## src/rtl/count_seq_ctrl_if.sv

```systemverilog
// Command, status and counter-control bundle between a host and count_seq_ctrl.
// The counter output is fed back through the same bundle so endpoint detection stays local.
interface count_seq_ctrl_if #(
    parameter int Nbits = 4,
    parameter int Pbits = 4
);
    logic             start;
    logic             abort;
    logic             pause;
    logic [Nbits-1:0] start_val;
    logic [Nbits-1:0] end_val;
    logic             dir;
    logic             bounce;
    logic [Pbits-1:0] passes;
    logic [Nbits-1:0] counter;
    logic             cnt_ena;
    logic             cnt_load;
    logic             cnt_updwn;
    logic [Nbits-1:0] cnt_data;
    logic             busy;
    logic             done;
    logic [Pbits-1:0] passes_left;

    modport master (
        output start, abort, pause, start_val, end_val, dir, bounce, passes, counter,
        input  cnt_ena, cnt_load, cnt_updwn, cnt_data, busy, done, passes_left
    );

    modport slave (
        input  start, abort, pause, start_val, end_val, dir, bounce, passes, counter,
        output cnt_ena, cnt_load, cnt_updwn, cnt_data, busy, done, passes_left
    );
endinterface

```

## src/rtl/count_seq_ctrl.sv

```systemverilog
// Sequencer that loads an up/down counter with a start value and runs it to an end value,
// optionally bouncing between the two endpoints for a programmed number of passes.
module count_seq_ctrl #(
    parameter int Nbits = 4,
    parameter int Pbits = 4
) (
    input  logic             i_clk,
    input  logic             i_rst,    // asynchronous, active-low
    count_seq_ctrl_if.slave  bus
);

    typedef enum logic [1:0] {
        S_IDLE = 2'd0,
        S_LOAD = 2'd1,
        S_RUN  = 2'd2,
        S_DONE = 2'd3
    } state_t;

    state_t           r_state;
    logic [Nbits-1:0] r_start_val;
    logic [Nbits-1:0] r_end_val;
    logic [Nbits-1:0] r_target;
    logic             r_dir;
    logic             r_bounce;
    logic [Pbits-1:0] r_passes_left;

    logic             w_hit;
    logic             w_cnt_ena;
    logic             w_cnt_load;
    logic             w_cnt_updwn;
    logic [Nbits-1:0] w_cnt_data;
    logic             w_done;

    assign w_hit = (bus.counter == r_target);

    // Sequence state and the command fields latched when a start is accepted.
    always_ff @(posedge i_clk or negedge i_rst) begin
        if (!i_rst) begin
            r_state       <= S_IDLE;
            r_start_val   <= '0;
            r_end_val     <= '0;
            r_target      <= '0;
            r_dir         <= 1'b0;
            r_bounce      <= 1'b0;
            r_passes_left <= '0;
        end else begin
            case (r_state)
                S_IDLE: begin
                    if (bus.start) begin
                        r_start_val   <= bus.start_val;
                        r_end_val     <= bus.end_val;
                        r_target      <= bus.end_val;
                        r_dir         <= bus.dir;
                        r_bounce      <= bus.bounce;
                        r_passes_left <= (bus.passes == '0) ? Pbits'(1'b1) : bus.passes;
                        r_state       <= S_LOAD;
                    end else begin
                        r_state <= S_IDLE;
                    end
                end
                S_LOAD: begin
                    r_state <= bus.abort ? S_IDLE : S_RUN;
                end
                S_RUN: begin
                    if (bus.abort) begin
                        r_state <= S_IDLE;
                    end else if (w_hit) begin
                        // Reverse at the endpoint while passes remain; equal endpoints swap harmlessly.
                        if (r_bounce && (r_passes_left > Pbits'(1'b1))) begin
                            r_target      <= (r_target == r_end_val) ? r_start_val : r_end_val;
                            r_dir         <= ~r_dir;
                            r_passes_left <= r_passes_left - Pbits'(1'b1);
                            r_state       <= S_RUN;
                        end else begin
                            r_state <= S_DONE;
                        end
                    end else begin
                        r_state <= S_RUN;
                    end
                end
                S_DONE: begin
                    r_state <= S_IDLE;
                end
                default: begin
                    r_state <= S_IDLE;
                end
            endcase
        end
    end

    // Counter controls decode from state plus the live compare so the counter stops on target.
    always_comb begin
        w_cnt_ena   = 1'b0;
        w_cnt_load  = 1'b0;
        w_cnt_updwn = 1'b0;
        w_cnt_data  = '0;
        w_done      = 1'b0;
        case (r_state)
            S_LOAD: begin
                w_cnt_data = r_start_val;
                if (!bus.abort) begin
                    w_cnt_ena  = 1'b1;
                    w_cnt_load = 1'b1;
                end else begin
                    w_cnt_ena  = 1'b0;
                    w_cnt_load = 1'b0;
                end
            end
            S_RUN: begin
                w_cnt_updwn = r_dir;
                if (!bus.abort && !w_hit) begin
                    w_cnt_ena = ~bus.pause;
                end else begin
                    w_cnt_ena = 1'b0;
                end
            end
            S_DONE: begin
                w_done = ~bus.abort;
            end
            default: begin
                w_cnt_ena = 1'b0;
            end
        endcase
    end

    assign bus.cnt_ena     = w_cnt_ena;
    assign bus.cnt_load    = w_cnt_load;
    assign bus.cnt_updwn   = w_cnt_updwn;
    assign bus.cnt_data    = w_cnt_data;
    assign bus.done        = w_done;
    assign bus.busy        = (r_state != S_IDLE);
    assign bus.passes_left = r_passes_left;

endmodule

```

## src/flat_wrapper.sv

```systemverilog
// flat-port wrapper written by rule: the top's interface ports become plain ports
module count_seq_ctrl_flat 
#(
    parameter int Nbits = 4,
    parameter int Pbits = 4
)
  (i_clk, i_rst, bus_start, bus_abort, bus_pause, bus_start_val, bus_end_val, bus_dir, bus_bounce, bus_passes, bus_counter, bus_cnt_ena, bus_cnt_load, bus_cnt_updwn, bus_cnt_data, bus_busy, bus_done, bus_passes_left);
  count_seq_ctrl_if #(.Nbits(Nbits), .Pbits(Pbits)) bus_i ();
  input  logic i_clk;
  input  logic i_rst;
  input wire logic [$bits(bus_i.start)-1:0] bus_start;
  input wire logic [$bits(bus_i.abort)-1:0] bus_abort;
  input wire logic [$bits(bus_i.pause)-1:0] bus_pause;
  input wire logic [$bits(bus_i.start_val)-1:0] bus_start_val;
  input wire logic [$bits(bus_i.end_val)-1:0] bus_end_val;
  input wire logic [$bits(bus_i.dir)-1:0] bus_dir;
  input wire logic [$bits(bus_i.bounce)-1:0] bus_bounce;
  input wire logic [$bits(bus_i.passes)-1:0] bus_passes;
  input wire logic [$bits(bus_i.counter)-1:0] bus_counter;
  output wire logic [$bits(bus_i.cnt_ena)-1:0] bus_cnt_ena;
  output wire logic [$bits(bus_i.cnt_load)-1:0] bus_cnt_load;
  output wire logic [$bits(bus_i.cnt_updwn)-1:0] bus_cnt_updwn;
  output wire logic [$bits(bus_i.cnt_data)-1:0] bus_cnt_data;
  output wire logic [$bits(bus_i.busy)-1:0] bus_busy;
  output wire logic [$bits(bus_i.done)-1:0] bus_done;
  output wire logic [$bits(bus_i.passes_left)-1:0] bus_passes_left;
  assign bus_i.start = bus_start;
  assign bus_i.abort = bus_abort;
  assign bus_i.pause = bus_pause;
  assign bus_i.start_val = bus_start_val;
  assign bus_i.end_val = bus_end_val;
  assign bus_i.dir = bus_dir;
  assign bus_i.bounce = bus_bounce;
  assign bus_i.passes = bus_passes;
  assign bus_i.counter = bus_counter;
  assign bus_cnt_ena = bus_i.cnt_ena;
  assign bus_cnt_load = bus_i.cnt_load;
  assign bus_cnt_updwn = bus_i.cnt_updwn;
  assign bus_cnt_data = bus_i.cnt_data;
  assign bus_busy = bus_i.busy;
  assign bus_done = bus_i.done;
  assign bus_passes_left = bus_i.passes_left;
  count_seq_ctrl #(.Nbits(Nbits), .Pbits(Pbits)) u_core (.i_clk(i_clk), .i_rst(i_rst), .bus(bus_i));
endmodule
```

## config.mk

```make
export PLATFORM = asap7
export DESIGN_NAME = count_seq_ctrl_flat
export DESIGN_NICKNAME = d
export VERILOG_FILES = /design/src/rtl/count_seq_ctrl_if.sv /design/src/rtl/count_seq_ctrl.sv /design/src/flat_wrapper.sv
export SDC_FILE = /design/constraint.sdc
export NUM_CORES = 1
export LEC_CHECK = 0
export BUFFER_PORTS_ARGS = -buffer_cell BUFx4_ASAP7_75t_R
export CAP_MARGIN = 25
export CORE_ASPECT_RATIO = 1.75
export CORE_MARGIN = 2
export CORE_UTILIZATION = 43
export CORNER = WC
export DETAILED_ROUTE_END_ITERATION = 16
export PLACE_DENSITY = 0.67
export SETUP_SLACK_MARGIN = 40.0
export SKIP_LAST_GASP = 1
export SLEW_MARGIN = 0
export SYNTH_ARGS = -nofsm -noshare
export SYNTH_HDL_FRONTEND = slang
export SYNTH_SLANG_ARGS = --single-unit
```

## constraint.sdc

```tcl
# times in ps, capacitances in fF
create_clock -name i_clk -period 450 [get_ports i_clk]
set_input_delay 22.5 -clock i_clk [delete_from_list [all_inputs] [get_ports i_clk]]
set_output_delay 22.5 -clock i_clk [all_outputs]
set_load 10 [all_outputs]
```

==> impl_summary.log, run 1 <==
INFO  metric finalHoldViolations = 0
INFO  metric setup_violations = 0
INFO  metric finalCritPeriodShare = 0.914
INFO  metric area_growth = 43.3%
INFO  metric synthAdderAreaFrac = 0
INFO  metric period_needed = between 400 and 500 ps
INFO  metric maxCapViolations = 0
INFO  metric vias_in_the_first_global_route = 1668
INFO  metric worst_hold_startpoint = bus_start
INFO  metric worst_pin_slew = 136 ps
INFO  metric critical_path.top_delay_family = simple AND/OR/NAND/NOR gates
INFO  metric vdd_drop_max = between 2000 and 3000 µV
INFO  metric max_freq = approximately 2400 MHz
INFO  metric grt_pass1_wl = just under 800 µm
INFO  metric post-place-ws = around 28 ps
INFO  metric crit_chain = BUFx3 > XOR2x2 > OR4x1 > OR3x1 > OA211x2 > AOI21x1
INFO  metric grt_max_degree = 21
INFO  metric timing.slew.headroom = 0.576
INFO  metric clkLatencyLatePin = slightly above 70 ps
INFO  metric multi_input_gate_area = ~11 µm²
INFO  metric wire_per_inst = 1.68 µm
INFO  metric tritoncts = done
INFO  metric critPathSlowestCell = DFFASRHQNx1_ASAP7_75t_R
INFO  metric worst_path_buffer_plus_inverter_count = 1
INFO  metric ys_types = 27
INFO  metric port_buffers = 35
INFO  metric startpoint_type = register
INFO  metric die_h = 13.0 µm
INFO  metric cts.clk_slew.worst_paths = approximately 58 ps
INFO  metric synthesis.instances = roughly 150
INFO  metric worstSetupPathType = register to register
INFO  metric worst-path-max-fanout = 4
INFO  metric yosys.area_share.simple = 0.209
INFO  metric clock_skew = between 8 and 9 ps
INFO  metric final_max_slew_viol_count = 0
INFO  metric critPathLaunch = u_core.r_target[0]
INFO  metric first_drt_pass_iteration_count = 3
INFO  metric place_congestion = 0.532
INFO  metric power.total = 218 µW
INFO  metric synth-xor-area-share = 0.0975
INFO  metric ff_latch_area = about 7.6 µm²
INFO  metric antennaDiodeCount = 0
INFO  metric vias = about 1600
INFO  metric yosys-top-cells-area = DFFASRHQNx1_ASAP7_75t_R, OA21x2_ASAP7_75t_R, XOR2x2_ASAP7_75t_R
INFO  metric synth_seq_area_share = 0.384
INFO  metric main_combinational_cell_family_by_area_after_synthesis = compound AO/OA/AOI/OAI gates
INFO  metric core_area = 43.4 µm²
INFO  metric overall_global_routing_usage = 0.0497
INFO  metric io_pins = 36
INFO  metric post_route_antenna_net_violation_count = 0
INFO  metric crit_path_max_incr_delay = between 100 and 150 ps
INFO  metric cts.sinks = 20
INFO  metric finalWirelength = 492 µm
INFO  metric cell_type_contributing_the_most_total_cell_area_after_synthesis = DFFASRHQNx1_ASAP7_75t_R
INFO  metric post_synth.cell_area_avg = between 0.1 and 0.15 µm²
INFO  metric final_cell_mix = BUFx4_ASAP7_75t_R, BUFx2_ASAP7_75t_R, DFFASRHQNx1_ASAP7_75t_R, TIEHIx1_ASAP7_75t_R, INVx1_ASAP7_75t_R
INFO  metric yosysTopAreaCellShare = 0.384
INFO  metric synth_seq_cells = 20
INFO  metric route.detailed.vias_per_inst = ~5.5
INFO  metric run_status = finished, final reports clean
INFO  metric global_route.overflow_total = 0
INFO  metric kind_of_end_point_of_the_critical_path = register
INFO  metric setup_repair_after_global_routing_missed_its_margin = true
INFO  metric clock_tree.htree_level_count = 1
INFO  metric timing.critical_path.arrival = around 450 ps
INFO  metric worstReg2RegStart = u_core.r_target[0]
INFO  metric setup_total_negative_slack = 0 ps
INFO  metric cts_buffer_depth = 2
INFO  metric die_area = ~120 µm²
INFO  metric drc_errors = 0
INFO  metric cp.required = between 400 and 500 ps
INFO  metric most_common_cell_after_layout_fill_and_taps_aside = BUFx4_ASAP7_75t_R
INFO  metric hp-class = input port to register
INFO  metric ctsRootBufferMaster = BUFx2_ASAP7_75t_R
INFO  metric post_route_cells_drive_above_1_share = 0.498
INFO  metric floorplan.initialDensity = 0.455
INFO  metric num-nets-final = 253
INFO  metric synthesis.area = about 20 µm²
INFO  metric numCtsBuffers = 3
INFO  metric num_rows = 32
INFO  metric power_density = 7700 nW/µm²
INFO  metric final.fill_count = ~240
INFO  metric die_x = between 9 and 10 µm
INFO  metric post-dp-hpwl = around 370 µm
INFO  metric worst_slack = just under 40 ps
INFO  metric synth_compound_area_frac = 0.242
INFO  metric detail_route.iter0.violations = 38
INFO  metric yosys_warnings = 1
INFO  metric leakagePower = around 0.30 µW
## path summary, 6_finish.rpt
check	cells after the start	endpoint	slack (ps)
worst min register to register	2	u_core.r_bounce	116
worst max register to register	6	u_core.r_target[3]	39
min in group asynchronous	3	u_core.r_end_val[0]	15
worst max-delay path	6	u_core.r_target[3]	39
worst min-delay path	3	u_core.r_bounce	5
max in group asynchronous	3	u_core.r_target[1]	397
## kinds of logic (layout without fill, tap and decap cells)
| group | Yosys count | count (layout) |
|---|---|---|
| buffers and inverters | 22 | 87 |
| other | 1 | 20 |
| AOI/OAI and AO/OA | 46 | 46 |
| and+or+nand+nor | 44 | 44 |
| xor gates and xnor gates | 12 | 12 |
| DFF | 20 | 20 |
## cells in the mapped netlist (all sizes together)
cell type and count:
AND2 3, AND3 6, AND4 3, AO21 19, AO22 1, AOI21 7, AOI211 1, BUF 6
DFFASRHQN 20, INV 16, NAND2 7, NAND3 1, NOR2 12, OA21 13, OA211 4, OAI21 1
OR3 10, OR4 2, TIEHI 1, XNOR2 4, XOR2 8
## worst register-to-register path, stage by stage, from the launching register on
cell	delay [ps]
DFFASRHQNx1_ASAP7_75t_R	110
BUFx3_ASAP7_75t_R	42
XOR2x2_ASAP7_75t_R	41
OR4x1_ASAP7_75t_R	68
OR3x1_ASAP7_75t_R	49
OA211x2_ASAP7_75t_R	55
AOI21x1_ASAP7_75t_R	20
## registers in the layout, summed over array words and instances, names as in the netlist
register,cells
u_core.r_state,2
u_core.r_dir,1
u_core.r_target,4
u_core.r_bounce,1
u_core.r_end_val,4
u_core.bus.passes_left,4
u_core.r_start_val,4
## through the flow
stage	hold slack, ps	util	instance area, µm²	cells
3_3_place_gp	41.1	0.591	25.6	260
2_1_floorplan	-5.75	-	20.6	164
4_1_cts	4.04	0.647	28.1	291
6_report	4.97	0.652	28.3	293
5_1_grt	4.02	0.652	28.3	293
3_5_place_dp	41.6	0.591	25.6	260
## final cells by class
| cell class | count | share of cell area |
|---|---|---|
| sequential | 20 | 0.268 |
| timing repair buffer | 67 | 0.214 |
| multi-input combinational | 102 | 0.385 |
| clock buffer | 3 | 0.00773 |
| tap | 64 | 0.0660 |
| tie | 20 | 0.0309 |
| clock inverter | 1 | 0.00258 |
| inverter | 16 | 0.0253 |
## report_power, final
group          internal (µW)  switching (µW)
Clock                   6.17            13.2
Combinational           66.8            63.0
Sequential              54.9            13.3
Total                    128            89.5
## metal layers
layer | track usage | routed length [µm] | vias up
M1 | - | - | 638
M2 | 0.0846 | 153 | 850
M3 | 0.115 | 266 | 86
M4 | 0.0199 | 44 | 23
M5 | 0.0202 | 28 | 0
M6 | 0 | 0 | 0
M7 | 0 | 0 | -
## what timing repair did
item	CTS	global route
hold buffers	12	0
endpoints found under the setup margin	9	9
pin swaps	13	3
setup buffers	15	2
endpoints found under the hold margin	29	0
gates resized for setup	6	2
Note: power is estimated with default switching activity, not from simulation.
==> run 2: changes to the inputs <==
BUFFER_PORTS_ARGS = -buffer_cell BUFx2_ASAP7_75t_R   (was -buffer_cell BUFx4_ASAP7_75t_R)
==> run 2 against run 1 <==
  * First-iteration DRC count shrank 50%
  * Flip-flop and latch count is the same
  * Clock skew grew 0.79 ps
  * Global-route usage is essentially flat
  * Hold slack lost 4.7 ps
  * Critical path depth is the same
  * Power shrank 0.49%
  * Clock-buffer cell count grew 1
  * Utilization shrank 1.5 points
  * Fmax shrank 1.4%
==> impl_summary.log, run 2 (synthesis results as in run 1) <==
INFO  metric numCtsBuffers = 3 (unchanged)
INFO  metric maxCapViolations = 0 (unchanged)
INFO  metric clock_tree.htree_level_count = 1 (unchanged)
INFO  metric power.share.sequential = 0.312 (was 0.314)
INFO  metric switching_power_total = 88.6 µW (was 89.5 µW)
INFO  metric regToRegSetupSlack = 33 ps (was 39 ps)
INFO  metric setup_violations = 0 (unchanged)
INFO  metric placed_area = 24.7 µm² (was 25.6 µm²)
INFO  metric multi_input_gate_area = 10.9 µm² (unchanged)
INFO  metric grt_max_degree = 21 (unchanged)
INFO  metric clkLatencyLatePin = 70 ps (was 71 ps)
INFO  metric worst-path-max-fanout = 4 (unchanged)
INFO  metric worstReg2RegStart = u_core.r_target[2] (was u_core.r_target[0])
INFO  metric r2r_cells = 6 (unchanged)
INFO  metric worst_slack = 32.9 ps (was 38.7 ps)
INFO  metric first_drt_pass_iteration_count = 2 (was 3)
INFO  metric die_x = 9.12 µm (unchanged)
INFO  metric max_freq = 2400 MHz (was 2430 MHz)
INFO  metric kind_of_end_point_of_the_critical_path = register (unchanged)
INFO  metric finalCritPeriodShare = 0.927 (was 0.914)
INFO  metric power.total = 217 µW (was 218 µW)
INFO  metric r2r_end = u_core.r_target[3] (unchanged)
INFO  metric cp.required = 492 ps (was 493 ps)
INFO  metric final_max_slew_viol_count = 0 (unchanged)
INFO  metric finalHoldViolations = 0 (unchanged)
INFO  metric worst_pin_slew = 137 ps (was 136 ps)
INFO  metric wire_per_inst = 1.65 µm (was 1.68 µm)
INFO  metric hold_end = u_core.r_end_val[3] (was u_core.r_bounce)
INFO  metric route.detailed.vias_per_inst = 5.49 (was 5.45)
INFO  metric setup_repair_after_global_routing_missed_its_margin = true (unchanged)
INFO  metric share_comb_of_total_power = 0.578 (was 0.597)
INFO  metric setup_total_negative_slack = 0 ps (unchanged)
INFO  metric grt_pass1_wl = 768 µm (was 775 µm)
INFO  metric core_area = 43.4 µm² (unchanged)
INFO  metric worstSetupPathType = register to register (unchanged)
INFO  metric fin_worst_hold_slack = 0.223 ps (was 4.97 ps)
INFO  metric timing.critical_path.arrival = 459 ps (was 454 ps)
INFO  metric cts.clk_slew.worst_paths = 57 ps (was 58 ps)
INFO  metric leakagePower = 0.268 µW (was 0.296 µW)
INFO  metric run_status = finished, final reports clean (unchanged)
INFO  metric timing.slew.headroom = 0.573 (was 0.576)
INFO  metric die_area = 118 µm² (unchanged)
INFO  metric pwr-share-clk = 0.110 (was 0.089)
INFO  metric final_cell_mix = BUFx2_ASAP7_75t_R, DFFASRHQNx1_ASAP7_75t_R, TIEHIx1_ASAP7_75t_R (was BUFx4_ASAP7_75t_R, BUFx2_ASAP7_75t_R, DFFASRHQNx1_ASAP7_75t_R, TIEHIx1_ASAP7_75t_R, INVx1_ASAP7_75t_R)
INFO  metric vias = 1626 (was 1597)
INFO  metric finalWirelength = 489 µm (was 492 µm)
INFO  metric post_route_cells_drive_above_1_share = 0.504 (was 0.498)
INFO  metric port_buffers = 35 (unchanged)
INFO  metric drc_errors = 0 (unchanged)
INFO  metric clock_skew = 8.83 ps (was 8.05 ps)
INFO  metric num_rows = 32 (unchanged)
INFO  metric vias_in_the_first_global_route = 1667 (was 1668)
INFO  metric design_area = 27.6 µm² (was 28.3 µm²)
INFO  metric worst_hold_startpoint = bus_end_val[3] (was bus_start)
INFO  metric post-place-ws = 30.8 ps (was 27.9 ps)
INFO  metric post_route_antenna_net_violation_count = 0 (unchanged)
INFO  metric die_h = 13.0 µm (unchanged)
INFO  metric vdd_drop_max = 2580 µV (was 2860 µV)
INFO  metric ctsRootBufferMaster = BUFx2_ASAP7_75t_R (unchanged)
INFO  metric antennaDiodeCount = 0 (unchanged)
INFO  metric num-nets-final = 256 (was 253)
INFO  metric tritoncts = done (unchanged)
INFO  metric overall_global_routing_usage = 0.0495 (was 0.0497)
INFO  metric final.fill_count = 266 (was 241)
INFO  metric power_density = 7840 nW/µm² (was 7700 nW/µm²)
INFO  metric period_needed = 417 ps (was 411 ps)
INFO  metric worstHoldPathCells = 3 (unchanged)
INFO  metric io_pins = 36 (unchanged)
INFO  metric cts_buffer_depth = 2 (unchanged)
INFO  metric global_route.overflow_total = 0 (unchanged)
INFO  metric post-dp-hpwl = 379 µm (was 374 µm)
INFO  metric cts.sinks = 20 (unchanged)
INFO  metric floorplan.initialDensity = 0.455 (unchanged)
INFO  metric hp-class = input port to register (unchanged)
INFO  metric area_growth = 40.0% (was 43.3%)
INFO  metric p_sw_frac = 0.409 (was 0.411)
INFO  metric startpoint_type = register (unchanged)
INFO  metric internal_power = 128 µW (about the same)
INFO  metric detail_route.iter0.violations = 19 (was 38)
INFO  metric place_congestion = 0.529 (was 0.532)
INFO  metric most_common_cell_after_layout_fill_and_taps_aside = BUFx2_ASAP7_75t_R (was BUFx4_ASAP7_75t_R)
INFO  metric ff_latch_area = 7.58 µm² (unchanged)
==> run 2: final cells by class <==
type                    instances  area share
flip-flops and latches         20       0.274
inverters                      16      0.0258
clock buffers                   4      0.0142
multi-input cells             102       0.394
repair buffers                 70       0.193
well taps                      64      0.0675
tie cells                      20      0.0316
==> run 2: critical path, stage by stage (launching register included) <==
cell and delay [ps]:
DFFASRHQNx1_ASAP7_75t_R 110, BUFx3_ASAP7_75t_R 40, XOR2x2_ASAP7_75t_R 39, OR4x1_ASAP7_75t_R 75, OR3x1_ASAP7_75t_R 48, OA211x2_ASAP7_75t_R 57
AOI21x1_ASAP7_75t_R 20
==> run 2: how the worst max path moves through the flow <==
stage               cells after the start                  to  slack, ps               start
floorplan                               5  u_core.r_target[0]         65  u_core.r_target[0]
global placement                        6  u_core.r_target[3]         37  u_core.r_target[3]
detailed placement                      6  u_core.r_target[0]         31  u_core.r_target[1]
CTS                                     5         bus_cnt_ena         36  u_core.r_target[2]
global route                            5         bus_cnt_ena         25  u_core.r_target[2]
finish                                  6  u_core.r_target[3]         33  u_core.r_target[2]
==> run 2: power by group through the flow <==
stage / logic [µW] / clock network, µW / registers, µW
after floorplan: 92.8 / 0 / 69.7
after global placement: 107 / 0 / 71.8
after detailed placement: 108 / 0 / 72.3
after CTS: 124 / 24.1 / 67.6
after global routing: 130 / 25.4 / 68.6
final: 125 / 23.9 / 67.5
==> run 2: stage by stage <==
stage	std cells	utilization
after floorplan	164	-
after global placement	261	0.569
after global routing	296	0.637
after CTS	293	0.630
after detailed placement	261	0.569
final	296	0.637
==> run 2: what timing repair did <==
item	in CTS	in global routing
resized for setup	7	2
setup endpoints to repair	9	9
setup buffers	13	1
pin swaps	4	11
gates cloned	0	0
hold buffers	15	2
hold endpoints to repair	29	2
==> run 2: layer usage <==
metal,routed length [µm],vias up,global-route usage
M7,0,-,0
M6,0,0,0
M5,30,0,0.0209
M4,42,24,0.0209
M3,267,82,0.115
M2,148,876,0.0821
M1,-,644,-
==> run 3: changes to the inputs <==
CORE_ASPECT_RATIO = 1.25   (was 1.75)
==> run 3 against run 2 <==
  * Setup slack better by 4.5 ps
  * Die area is 1.5% lower
  * Power is 1.3% lower
  * Critical path type unchanged
  * Highest routed layer unchanged
  * Clock power is 2% higher
  * Global-route usage hardly changed
  * Clock skew is 2.5 ps lower
==> impl_summary.log, run 3 (synthesis results as in run 1) <==
INFO  metric worstSetupPathType = register to register (unchanged)
INFO  metric antennaDiodeCount = 0 (unchanged)
INFO  metric area_growth = 37.4% (was 40.0%)
INFO  metric drc_errors = 0 (unchanged)
INFO  metric clkLatencyLatePin = 70 ps (about the same)
INFO  metric setup_violations = 0 (unchanged)
INFO  metric worst_pin_slew = 144 ps (was 137 ps)
INFO  metric routed_length_on_m3 = 242 µm (was 267 µm)
INFO  metric timing.critical_path.arrival = 455 ps (was 459 ps)
INFO  metric num_rows = 27 (was 32)
INFO  metric vias = 1640 (was 1626)
INFO  metric cts_buffer_depth = 2 (unchanged)
INFO  metric vdd_drop_max = 1500 µV (was 2580 µV)
INFO  metric io_pins = 36 (unchanged)
INFO  metric final_cell_mix = BUFx2_ASAP7_75t_R, DFFASRHQNx1_ASAP7_75t_R, TIEHIx1_ASAP7_75t_R (unchanged)
INFO  metric global_route.overflow_total = 0 (unchanged)
INFO  metric startpoint_type = register (unchanged)
INFO  metric final_core_utilization = 0.621 (was 0.637)
INFO  metric overall_global_routing_usage = 0.0497 (was 0.0495)
INFO  metric place_congestion = 0.512 (was 0.529)
INFO  metric floorplan.initialDensity = 0.452 (was 0.455)
INFO  metric worst_slack = 37.4 ps (was 32.9 ps)
INFO  metric post-dp-hpwl = 351 µm (was 379 µm)
INFO  metric cts.clk_slew.worst_paths = 56 ps (was 57 ps)
INFO  metric ctsRootBufferMaster = BUFx2_ASAP7_75t_R (unchanged)
INFO  metric setup_total_negative_slack = 0 ps (unchanged)
INFO  metric hp-class = input port to register (unchanged)
INFO  metric die_x = 10.1 µm (was 9.12 µm)
INFO  metric numPlacedInstances = 249 (was 261)
INFO  metric grt_pass1_wl = 754 µm (was 768 µm)
INFO  metric wirelength_m2 = 154 µm (was 148 µm)
INFO  metric finalCritPeriodShare = 0.917 (was 0.927)
INFO  metric design_area = 27.1 µm² (was 27.6 µm²)
INFO  metric max_freq = 2420 MHz (was 2400 MHz)
INFO  metric power_density = 7880 nW/µm² (was 7840 nW/µm²)
INFO  metric cts.sinks = 20 (unchanged)
INFO  metric clock_skew = 6.38 ps (was 8.83 ps)
INFO  metric die_h = 11.6 µm (was 13.0 µm)
INFO  metric post-place-ws = 34.0 ps (was 30.8 ps)
INFO  metric port_buffers = 35 (unchanged)
INFO  metric setup_repair_after_global_routing_missed_its_margin = true (unchanged)
INFO  metric worst-path-max-fanout = 4 (unchanged)
INFO  metric num-nets-final = 254 (was 256)
INFO  metric final_max_slew_viol_count = 0 (unchanged)
INFO  metric vias_in_the_first_global_route = 1641 (was 1667)
INFO  metric cp.required = 492 ps (about the same)
INFO  metric final_cells = 284 (was 296)
INFO  metric tritoncts = done (unchanged)
INFO  metric period_needed = 413 ps (was 417 ps)
INFO  metric maxCapViolations = 0 (unchanged)
INFO  metric detail_route.iter0.violations = 60 (was 19)
INFO  metric finalWirelength = 468 µm (was 489 µm)
INFO  metric most_common_cell_after_layout_fill_and_taps_aside = BUFx2_ASAP7_75t_R (unchanged)
INFO  metric kind_of_end_point_of_the_critical_path = register (unchanged)
INFO  metric post_route_cells_drive_above_1_share = 0.496 (was 0.504)
INFO  metric numCtsBuffers = 3 (unchanged)
INFO  metric placed_area = 24.3 µm² (was 24.7 µm²)
INFO  metric grt_max_degree = 21 (unchanged)
INFO  metric clock_tree.htree_level_count = 1 (unchanged)
INFO  metric route.detailed.vias_per_inst = 5.77 (was 5.49)
INFO  metric post_route_antenna_net_violation_count = 0 (unchanged)
INFO  metric m4_layer_wire_length_in_the_routed_design = 48 µm (was 42 µm)
INFO  metric core_area = 43.7 µm² (was 43.4 µm²)
INFO  metric run_status = finished, final reports clean (unchanged)
INFO  metric finalHoldViolations = 0 (unchanged)
INFO  metric timing.slew.headroom = 0.551 (was 0.573)
INFO  metric first_drt_pass_iteration_count = 2 (unchanged)
INFO  metric wire_per_inst = 1.65 µm (about the same)
INFO  metric leakagePower = 0.262 µW (was 0.268 µW)
INFO  metric die_area = 116 µm² (was 118 µm²)
[run 3: changes by cell type in the layout (fill, tap and decap cells not counted)]
cell,previous run,this run
BUFx2_ASAP7_75t_R,66,65
BUFx3_ASAP7_75t_R,5,4
BUFx6f_ASAP7_75t_R,2,1
NOR2x1_ASAP7_75t_R,11,12
[run 3: area by class of cell]
class / count / area (µm²)
Tap cell: 54 / 1.57
Inverter: 16 / 0.714
Timing Repair Buffer: 67 / 5.02
Tie cell: 20 / 0.875
Multi-Input combinational cell: 103 / 11.0
Fill cell: 261 / 16.6
Sequential cell: 20 / 7.58
Clock buffer: 4 / 0.394
[run 3: report_power, final]
group          total (µW)  internal, µW  switching, µW
combinational         121          59.7           61.4
clock                24.3          11.2           13.0
sequential           68.3          54.9           13.3
[run 3: path summary, 6_finish.rpt]
path	from	to	slack, ps	cells after the start
setup / recovery	u_core.r_target[3]	u_core.r_target[1]	37	6
hold / removal	bus_end_val[1]	u_core.r_end_val[1]	5	3
setup reg to reg	u_core.r_target[3]	u_core.r_target[1]	37	6
hold reg to reg	u_core.r_end_val[2]	u_core.r_end_val[2]	126	2
max in group asynchronous	i_rst	u_core.r_start_val[0]	401	3
min in group asynchronous	i_rst	u_core.bus.passes_left[2]	7	3
[run 3: through the flow]
step                      power, µW  hold slack [ps]
after floorplan                 163            -5.75
after global placement          178             51.8
after detailed placement        179             53.0
after CTS                       212            0.777
after global routing            221            0.270
final                           214             4.59
[run 3: what timing repair did]
| action | in CTS | in global routing |
|---|---|---|
| endpoints found under the setup margin | 10 | 14 |
| setup buffers | 8 | 2 |
| gates cloned | 0 | 1 |
| endpoints found under the hold margin | 30 | 1 |
| pin swaps | 3 | 8 |
| hold buffers | 19 | 1 |
| gates resized for setup | 5 | 4 |
[run 3: critical path, cell delays in order, from the launching register on]
cell and delay (ps):
DFFASRHQNx1_ASAP7_75t_R 107, BUFx3_ASAP7_75t_R 42, XOR2x2_ASAP7_75t_R 41, OR4x1_ASAP7_75t_R 74, OR3x1_ASAP7_75t_R 48, OA211x2_ASAP7_75t_R 55, AOI21x1_ASAP7_75t_R 19
[run 3: metal layers]
layer	GRT usage	vias up	part of all wire
M1	-	641	-
M2	0.0952	880	0.33
M3	0.107	96	0.52
M4	0.0186	23	0.10
M5	0.0192	0	0.049
M6	0	0	0
M7	0	-	0
